File: src/rtl/tlm_fifo.sv
// tlm_fifo: show-ahead synchronous FIFO with valid/ready put and get ports.
// Occupancy flags are registered; get_data is muxed from storage at the head.
module tlm_fifo #(
  parameter int unsigned WIDTH = 65,
  parameter int unsigned DEPTH = 4
) (
  input  logic                           clk,
  input  logic                           reset,
  input  logic                           put_valid,
  output logic                           put_ready,
  input  logic [WIDTH-1:0]               put_data,
  output logic                           get_valid,
  input  logic                           get_ready,
  output logic [WIDTH-1:0]               get_data,
  output logic [$clog2(DEPTH+1)-1:0]     count,
  output logic                           full,
  output logic                           empty
);

  localparam int unsigned CW = $clog2(DEPTH + 1);
  localparam int unsigned PW = (DEPTH > 1) ? $clog2(DEPTH) : 1;

  logic [WIDTH-1:0] mem_q [DEPTH];

  logic [PW-1:0] wr_ptr_q, wr_ptr_d;
  logic [PW-1:0] rd_ptr_q, rd_ptr_d;
  logic [CW-1:0] count_q, count_d;
  logic          full_q, full_d;
  logic          empty_q, empty_d;
  logic          put_fire;
  logic          get_fire;

  // Handshakes and next-state for pointers and occupancy.
  always_comb begin
    put_fire = 1'b0;
    get_fire = 1'b0;
    wr_ptr_d = wr_ptr_q;
    rd_ptr_d = rd_ptr_q;
    count_d  = count_q;

    put_fire = put_valid && !full_q;
    get_fire = get_ready && !empty_q;

    if (put_fire) begin
      wr_ptr_d = (wr_ptr_q == PW'(DEPTH - 1)) ? '0 : wr_ptr_q + PW'(1);
    end
    if (get_fire) begin
      rd_ptr_d = (rd_ptr_q == PW'(DEPTH - 1)) ? '0 : rd_ptr_q + PW'(1);
    end

    case ({put_fire, get_fire})
      2'b10:   count_d = count_q + CW'(1);
      2'b01:   count_d = count_q - CW'(1);
      default: count_d = count_q;
    endcase

    full_d  = (count_d == CW'(DEPTH));
    empty_d = (count_d == '0);
  end

  // Control state register; reset wins over any same-cycle handshake.
  always_ff @(posedge clk) begin
    if (reset) begin
      wr_ptr_q <= '0;
      rd_ptr_q <= '0;
      count_q  <= '0;
      full_q   <= 1'b0;
      empty_q  <= 1'b1;
    end else begin
      wr_ptr_q <= wr_ptr_d;
      rd_ptr_q <= rd_ptr_d;
      count_q  <= count_d;
      full_q   <= full_d;
      empty_q  <= empty_d;
    end
  end

  // Storage write; contents are left stale on reset and masked by empty.
  always_ff @(posedge clk) begin
    if (put_fire && !reset) begin
      mem_q[wr_ptr_q] <= put_data;
    end
  end

  assign put_ready = !full_q;
  assign get_valid = !empty_q;
  assign get_data  = empty_q ? '0 : mem_q[rd_ptr_q];
  assign count     = count_q;
  assign full      = full_q;
  assign empty     = empty_q;

endmodule

File: config.mk
export PLATFORM = ihp-sg13g2
export DESIGN_NAME = tlm_fifo
export DESIGN_NICKNAME = d
export VERILOG_FILES = /design/src/rtl/tlm_fifo.sv
export SDC_FILE = /design/constraint.sdc
export NUM_CORES = 1
export LEC_CHECK = 0
export BUFFER_PORTS_ARGS = -buffer_cell sg13g2_buf_2
export CORE_ASPECT_RATIO = 1.1
export CORE_UTILIZATION = 40
export DETAILED_ROUTE_END_ITERATION = 10
export HOLD_SLACK_MARGIN = 0.02
export PLACE_DENSITY = 0.67
export SETUP_SLACK_MARGIN = 0.3
export SYNTH_ARGS = -nofsm -noshare
export SYNTH_HDL_FRONTEND = slang
export SYNTH_SLANG_ARGS = --single-unit
File: constraint.sdc
create_clock -name clk -period 1.5 [get_ports clk]
set_clock_uncertainty 0.1 [all_clocks]
set_input_delay 0.3 -clock clk [delete_from_list [all_inputs] [get_ports clk]]
set_output_delay 0.3 -clock clk [all_outputs]
set_load 0.03 [all_outputs]
==> results_dict.tcl, run 1 <==
set metrics [dict create \
    critical_path.max_stage_delay_ps 250 \
    yosys_warnings 1 \
    grt-ovfl-total 0 \
    critPathSlowestCell "mux4_1" \
    antenna_found_initial 0 \
    slew_violations 0 \
    wl_per_cell_um 29.7 \
    crit_required_ps 1100 \
    area_growth_pct 38.2 \
    hold_class "input pin to flip-flop" \
    fp.dieArea_sq_mm 0.0744 \
    avgSynthCellArea_sq_um 29.4 \
    leakagePower_nw 1840 \
    grt_max_degree 9 \
    drive_above_1_share_pct 27.2 \
    r2r-end "mem_q[0][60]$_DFFE_PP_" \
    antennaDiodeCount 0 \
    timing.hold.ws_ps 82.9 \
    nFillCells 2694 \
    crit_path_max_fanout 7 \
    cap_violations 0 \
    avgViaCountPerCell 5.36 \
    tritoncts "done" \
    crit_type "flip-flop to output pin" \
    start_util_pct 40.7 \
    reg2regPathDepth 8 \
    row_count 65 \
    layout_min_cycle_time_ps 1580 \
    period_share_pct 105 \
    wl_um 38600 \
    tightest_slew_ps 172 \
    combPwrFrac_pct 18.7 \
    drv_fanout 0 \
    cts-buffers-inserted 43 \
    core_region_area_sq_mm 0.0555 \
    io_buffers 140 \
    hpwl_um 27700 \
    syn_area_sq_mm 0.0226 \
    clock_latency_ps 300 \
    synth_cells 769 \
    p_sw_mw 4.58 \
    slew_headroom_pct 93.1 \
    setup_viol_count_final 64 \
    ys_types 25 \
    grt_pass1_wl_um 59100 \
    clk_path_buf_depth 3 \
    outcome "complete, but fails checks" \
    p_sw_share_pct 18.3 \
    drtIter0Drc 197 \
    antenna_left 0 \
    ys_ff_latch 271 \
    peakVddDrop_v 0.00808 \
    setup_ws_ps -75.9 \
    rrSetupSlack_ps 230 \
    max_freq_mhz 635 \
    crit_arrival_ps 1180 \
    worstHoldStart "reset" \
    multi_input_area_sq_mm 0.00835 \
    utilization_pct 56.2 \
    seq_area_sq_mm 0.0133 \
    boundaryPins 141 \
    rr_startpoint "full$_SDFF_PP0_" \
    path_cells "buf_16, buf_8, mux4_1, and2_1, buf_4" \
    synthTopCellsByCount "dfrbpq_1, mux2_1, and2_1" \
    holdPathStages 2 \
    stdcell_count 1300 \
    rsz0062_at_grt "true" \
    cts_max_level 3 \
    cts_root_buffer "buf_8" \
    synth_top_area_share_pct 58.8 \
    die_height_um 284 \
    vias 6968 \
    grt_pass1_vias 8141 \
    synth_area_leaders "dfrbpq_1, mux2_1, mux4_1" \
    yosysMostFrequentCell "dfrbpq_1" \
    synth_top_area_cell "dfrbpq_1" \
    gp_congestion 0.506 \
    track_usage_pct 6.82 \
    die_width_um 262 \
    synthFlopType "dfrbpq_1" \
    yosysSeqAreaShare_pct 58.8 \
    pwr_density_cell_mw_per_mm2 800 \
    n_tap_cell 0 \
    min_to "wr_ptr_q[1]$_SDFFE_PP0P_" \
    p_int_mw 20.4 \
    failed_checks "negative setup slack" \
    seqPwrFrac_pct 55.3 \
    clk_pin_slew_worst_paths_ps 30 \
    endpoint_kind "output pin" \
    numClockSinks 271 \
    cp-start-kind "flip-flop" \
    layout.nets 1364 \
    drc 0 \
    clock_power_share_pct 26.0 \
    hold_viol 0 \
    dr.pass1.iters 4 \
    placed_cells 1206 \
]
[kinds of logic (layout without fill, tap and decap cells)]
kind of cell | count (synthesis) | count (layout) | share of synthesized area (%)
simple gates | 93 | 93 | 3.80
other cells | 1 | 271 | 0.0321
buf+inv | 64 | 325 | 4.70
flops | 271 | 271 | 58.8
compound gates | 7 | 7 | 0.321
mux | 327 | 327 | 32.0
xor+xnor | 6 | 6 | 0.385
[metrics by stage]
step	power [mW]	area, sq um	setup slack, ps	setup TNS [ps]
2_1_floorplan	16.6	24700	272	0
3_3_place_gp	17.7	26100	25.7	0
3_5_place_dp	17.8	26100	7.25	0
4_1_cts	25.0	30700	-117	-5610
5_1_grt	25.9	31200	-161	-8330
6_report	25.0	31200	-75.9	-2570
[how the worst max path moves through the flow]
| stage | endpoint |
|---|---|
| global route | get_data[57] |
| detailed placement | mem_q[1][41]$_DFFE_PP_ |
| CTS | get_data[26] |
| global placement | mem_q[1][10]$_DFFE_PP_ |
| floorplan | get_data[14] |
| finish | get_data[4] |
[layer usage]
layer	track usage, %	vias to the layer above	wire, um
Metal1	-	3885	-
Metal2	16.6	3075	21400
Metal3	11.2	8	17200
Metal4	0	0	19
Metal5	0	-	0
[repair_timing]
action / 4_1_cts / 5_1_grt
endpoints found under the setup margin: 246 / 323
pin swaps: 15 / 10
hold buffers: 0 / 0
resized for setup: 235 / 45
setup buffers: 31 / 13
[state kept, by name, indices dropped and copies added, names as in the netlist, named ones only]
name,flops
count,3
wr_ptr_q,2
full,1
mem_q,260
rd_ptr_q,2
empty,1
[area by class of cell]
type | count | share of cell area [%]
clock inverters | 1 | 0.0174
multi-input cells | 433 | 26.7
repair buffers | 268 | 17.8
flip-flops and latches | 271 | 42.5
clock buffers | 49 | 6.49
inverters | 7 | 0.139
tie cells | 271 | 6.30
[critical path, delay by kind of cell, from the launching register on]
kind                   cells  cell delay (ps)
flip-flops                 1              230
multiplexers               1              250
buffers and inverters      3              290
AND/OR/NAND/NOR            1               90
[cells in the final DEF, fill, tap and decap left out, types with 3 or more instances in the layout]
cell type / count
a22oi_1: 3
mux4_1: 65
nor4_2: 3
and2_2: 52
nor2_1: 15
buf_16: 94
buf_1: 26
mux2_1: 262
and2_1: 14
dfrbpq_1: 266
buf_4: 32
tiehi: 271
xnor2_1: 4
buf_2: 85
dfrbpq_2: 5
buf_8: 80
inv_1: 7
[power groups by stage]
stage | Clock (mW) | Combinational [mW] | Sequential [mW]
floorplan | 0 | 3.02 | 13.6
global placement | 0 | 3.81 | 13.9
detailed placement | 0 | 3.87 | 13.9
CTS | 6.57 | 4.58 | 13.9
global route | 6.85 | 5.00 | 14.0
finish | 6.49 | 4.67 | 13.8
Note: power is estimated with default switching activity, not from simulation.
==> run 2: changes to the inputs <==
- ABC_AREA: unset -> 1
==> run 2 against run 1 <==
  * Hold slack improved by 40 ps
  * Synthesized cell count increased by 93%
  * Setup slack got worse by 35 ps
  * Highest routed layer unchanged
  * Non-clock buffer count increased by 138
  * Power up 2.9%
  * Largest cell class unchanged
  * The flow still finishes with violations (negative setup slack)
  * Register-to-register slack worse by 130 ps
==> results_dict.tcl, run 2 <==
set metrics [dict create \
    drive_above_1_share_pct 26.6 \
    peakVddDrop_v 0.00964 \
    slew_violations 0 \
    crit_arrival_ps 1210 \
    vias 11356 \
    failed_checks "negative setup slack" \
    stdcell_count 2095 \
    synth_top_area_cell "dfrbpq_1" \
    final_cell_mix "o21ai_1, tiehi, dfrbpq_1" \
    numClockSinks 271 \
    setup_viol_count_final 62 \
    n_tap_cell 0 \
    path_cells "inv_2, buf_8, buf_2, buf_1, a21oi_1, o21ai_1, a21oi_2, buf_2" \
    track_usage_pct 8.00 \
    hpwl_um 34300 \
    cap_violations 0 \
    antenna_left 0 \
    synth_cells 1481 \
    synthFlopType "dfrbpq_1" \
    start_util_pct 40.4 \
    drc 0 \
    fp.dieArea_sq_mm 0.0776 \
    placed_cells 1983 \
    synthTopCellsByCount "o21ai_1, nand2_1, dfrbpq_1" \
    outcome "complete, but fails checks" \
    clock_latency_ps 300 \
    tritoncts "done" \
    avgViaCountPerCell 5.42 \
    crit_path_max_fanout 8 \
    critPathSlowestCell "dfrbpq_1" \
    finalSetupTns_ps -3640 \
    cts-buffers-inserted 43 \
    yosysSeqAreaShare_pct 55.9 \
    core_region_area_sq_mm 0.0587 \
    slew_headroom_pct 91.6 \
    syn_area_sq_mm 0.0237 \
    layout_commonest_cell "o21ai_1" \
    io_buffers 140 \
    layout_min_cycle_time_ps 1610 \
    cts_max_level 3 \
    seq_area_sq_mm 0.0133 \
    yosysMostFrequentCell "o21ai_1" \
    setup_ws_ps -111 \
    top_register "mem_q" \
    cp-start-kind "flip-flop" \
    crit_type "flip-flop to output pin" \
    clk_path_buf_depth 3 \
    hold_class "input pin to flip-flop" \
    period_share_pct 107 \
    yosys_warnings 1 \
    cp_common_cell "buf_2" \
    synth_top_area_share_pct 55.9 \
    drtIter0Drc 454 \
    critical_path.max_stage_delay_ps 170 \
    clk_pin_slew_worst_paths_ps 30 \
    max_freq_mhz 621 \
    area_growth_pct 53.5 \
    grt_max_degree 9 \
    gp_congestion 0.501 \
    ys_types 21 \
    crit_required_ps 1100 \
    grt_pass1_vias 11393 \
    grt-ovfl-total 0 \
    row_count 67 \
    p_total_mw 25.7 \
    cts_root_buffer "buf_8" \
    ys_ff_latch 271 \
    avgSynthCellArea_sq_um 16.0 \
    leakagePower_nw 1770 \
    synth_area_leaders "dfrbpq_1, o21ai_1, nand2_1" \
    wl_um 50200 \
    pwr_density_cell_mw_per_mm2 705 \
    rsz0062_at_grt "true" \
    antennaDiodeCount 0 \
    die_height_um 291 \
    wl_per_cell_um 24.0 \
    die_width_um 267 \
    antenna_found_initial 0 \
    nFillCells 2797 \
    boundaryPins 141 \
    grt_pass1_wl_um 75000 \
    utilization_pct 62.1 \
    dr.pass1.iters 5 \
    drv_fanout 0 \
    largest_reg_flops 260 \
    endpoint_kind "output pin" \
    tightest_slew_ps 211 \
    multi_input_area_sq_mm 0.00881 \
    hold_viol 0 \
    layout.nets 2159 \
]
==> run 2: critical path: cells and delay by family (launching register included) <==
kind | cells | cell delay [ps]
flip-flops | 1 | 170
buffers and inverters | 5 | 490
AO/OA/AOI/OAI | 3 | 240
==> run 2: repair_timing <==
action | in CTS | in global routing
setup buffers | 32 | 30
pin swaps | 63 | 66
resized for setup | 425 | 234
setup endpoints to repair | 312 | 333
hold buffers | 0 | 0
gates cloned | 0 | 0
==> run 2: final cells by class <==
class / count / area share, %
tie: 271 / 5.40
clock buffer: 49 / 5.56
timing repair buffer: 406 / 26.2
inverter: 142 / 2.20
clock inverter: 1 / 0.0149
multi-input combinational: 955 / 24.2
sequential: 271 / 36.4
==> run 2: worst paths after layout <==
check,cells past startpoint,end,slack [ps],startpoint
max,8,get_data[38],-110,flip-flop
min,3,mem_q[2][11]$_DFFE_PP_,120,put_data[11]
max reg2reg,11,mem_q[3][52]$_DFFE_PP_,100,full$_SDFF_PP0_
min reg2reg,2,mem_q[1][55]$_DFFE_PP_,180,mem_q[1][55]$_DFFE_PP_
==> run 2: metal layers <==
layer / wire length [um] / GRT usage (%) / vias to the layer above
Metal5: 0 / 0 / -
Metal4: 1220 / 0.0776 / 0
Metal3: 19700 / 11.9 / 203
Metal2: 29300 / 21.0 / 5115
Metal1: - / - / 6038
==> run 2: per-stage QoR <==
step	hold slack (ps)	setup WS [ps]	area [sq um]
detailed placement	179	-50.3	27600
floorplan	165	245	25800
finish	123	-111	36400
CTS	99.2	-142	33900
global placement	175	53.8	27600
global route	105	-253	36400
==> run 2: power breakdown <==
part	switching (mW)	internal [mW]	total, mW
logic	2.85	2.96	5.82
clock network	2.21	4.30	6.51
registers	0.751	12.6	13.4
total	5.81	19.9	25.7
==> run 2: cell families (layout without fill, tap and decap cells) <==
group | after synthesis | after routing | synth area share [%]
other cells | 1 | 271 | 0.0306
xor+xnor | 2 | 2 | 0.122
compound gates | 456 | 456 | 17.4
flops | 271 | 271 | 55.9
simple gates | 497 | 497 | 16.9
buf+inv | 254 | 598 | 9.58
==> run 3: changes to the inputs <==
- PLACE_DENSITY: 0.67 -> 0.69
- clock period: 1.5 -> 1.3 ns (I/O delays scaled with it)
==> run 3 against run 2 <==
  * The flow still finishes with violations (negative setup slack)
  * Clock power is 15% higher
  * Cell count is 0.81% higher
  * Global-route usage is 0.48 points higher
  * Cell area is 5.6% higher
  * Critical path depth stayed put
  * Critical path type unchanged
  * Flip-flop and latch count stayed put
  * Routed wire length is 8.1% higher
  * Setup slack worse by 160 ps
  * Hold slack worse by 34 ps
  * Sequential share of layout area is 1.9 points lower
==> results_dict.tcl, run 3 (synthesized netlist as in run 2, its figures left out) <==
set metrics [dict create \
    setup_viol_count_final 147 \
    clock_power_share_pct 24.4 \
    core_region_area_sq_mm 0.0587 \
    row_count 67 \
    cts_root_buffer "buf_8" \
    p_sw_mw 7.02 \
    holdPathStages 3 \
    peakVddDrop_v 0.0232 \
    utilization_pct 65.6 \
    combPwrFrac_pct 25.1 \
    p_sw_share_pct 22.9 \
    crit_arrival_ps 1210 \
    grt_max_degree 9 \
    place_ws_ps -102 \
    grt-ovfl-total 0 \
    setup_ws_ps -270 \
    cp_common_cell "buf_8" \
    dr_wl_metal4_um 1470 \
    finalSetupTns_ps -15950 \
    max_freq_mhz 637 \
    cp-start-kind "flip-flop" \
    top_register "mem_q" \
    cts_max_level 3 \
    drive_above_1_share_pct 29.8 \
    layout_min_cycle_time_ps 1570 \
    gp_congestion 0.510 \
    slew_violations 0 \
    n_tap_cell 0 \
    largest_reg_flops 260 \
    tightest_slew_ps 215 \
    layout_commonest_cell "o21ai_1" \
    p_total_mw 30.7 \
    crit_type "flip-flop to output pin" \
    drv_fanout 0 \
    critical_path.max_stage_delay_ps 220 \
    antennaDiodeCount 0 \
    crit_required_ps 940 \
    clk_pin_slew_worst_paths_ps 30 \
    cts-buffers-inserted 43 \
    clk_path_buf_depth 3 \
    grt_pass1_vias 11709 \
    endpoint_kind "output pin" \
    avgViaCountPerCell 5.56 \
    hold_viol 0 \
    fp.dieArea_sq_mm 0.0776 \
    dpl_cell_area_sq_mm 0.0283 \
    drc 0 \
    clock_latency_ps 310 \
    seqPwrFrac_pct 50.5 \
    die_width_um 267 \
    start_util_pct 40.4 \
    hold_class "input pin to flip-flop" \
    boundaryPins 141 \
    antenna_found_initial 0 \
    critPathSlowestCell "dfrbpq_2" \
    io_buffers 140 \
    crit_path_max_fanout 8 \
    tritoncts "done" \
    leakagePower_nw 1720 \
    failed_checks "negative setup slack" \
    design_area_sq_mm 0.0385 \
    drtIter0Drc 553 \
    period_share_pct 121 \
    cap_violations 0 \
    pwr_density_cell_mw_per_mm2 798 \
    vias 11734 \
    reg2regPathDepth 10 \
    p_int_mw 23.7 \
    nFillCells 2557 \
    final_cell_mix "o21ai_1, tiehi, dfrbpq_1" \
    slew_headroom_pct 91.4 \
    layout.nets 2176 \
    track_usage_pct 8.48 \
    area_growth_pct 62.2 \
    wl_um 54300 \
    grt_pass1_wl_um 79500 \
    dr.pass1.iters 5 \
    outcome "complete, but fails checks" \
    die_height_um 291 \
    hpwl_um 34900 \
    wl_metal2_um 31800 \
    wl_per_cell_um 25.7 \
    antenna_left 0 \
    numClockSinks 271 \
    rsz0062_at_grt "true" \
    path_cells "inv_8, buf_16, buf_1, buf_8, nand2b_1, nand3_1, a21oi_2, buf_8" \
    wl_metal3_um 21000 \
]
[run 3: cell types whose count changed in the layout (fill, tap and decap cells not counted), sizes merged]
cell,change
buf,+17
[run 3: critical path, delay by kind of cell, from the launching register on]
family                 cells  cell delay [ps]
buffers and inverters      5              410
flip-flops                 1              220
AND/OR/NAND/NOR            2              160
AO/OA/AOI/OAI              1              120
[run 3: layout make-up]
cell class	count	area (sq um)	share of cell area, %
flip-flops and latches	271	13300	34.5
repair buffers	423	11500	29.8
multi-input cells	955	8940	23.2
clock buffers	49	2030	5.26
tie cells	271	1970	5.11
inverters	142	811	2.11
clock inverters	1	5.44	0.0141
[run 3: final timing paths]
check	from	end	slack [ps]
max	flip-flop	get_data[50]	-270
min	put_data[46]	mem_q[0][46]$_DFFE_PP_	90
max reg2reg	full$_SDFF_PP0_	mem_q[1][64]$_DFFE_PP_	-140
min reg2reg	mem_q[1][48]$_DFFE_PP_	mem_q[1][48]$_DFFE_PP_	180
[run 3: layer usage]
layer / vias up / GRT usage [%] / share of wire, %
Metal1: 6078 / - / -
Metal4: 0 / 0 / 2.7
Metal2: 5380 / 22.7 / 59
Metal5: - / 0 / 0
Metal3: 276 / 12.3 / 39
[run 3: repair_timing]
| item | 4_1_cts | 5_1_grt |
|---|---|---|
| resized for setup | 504 | 233 |
| setup endpoints to repair | 339 | 342 |
| setup buffers | 52 | 18 |
| hold buffers | 0 | 0 |
| pin swaps | 88 | 81 |
[run 3: per-stage QoR]
stage          hold slack (ps)  cells
2_1_floorplan              164   1751
3_3_place_gp               175   1991
3_5_place_dp               178   1992
4_1_cts                   64.3   2094
5_1_grt                   60.0   2112
6_report                  89.3   2112
[run 3: power groups by stage]
stage	clock network [mW]	logic (mW)	registers (mW)
after floorplan	0	3.73	15.2
after global placement	0	4.94	15.4
after detailed placement	0	5.06	15.5
after CTS	7.57	6.77	15.4
after global routing	7.87	8.28	15.7
final	7.50	7.71	15.5
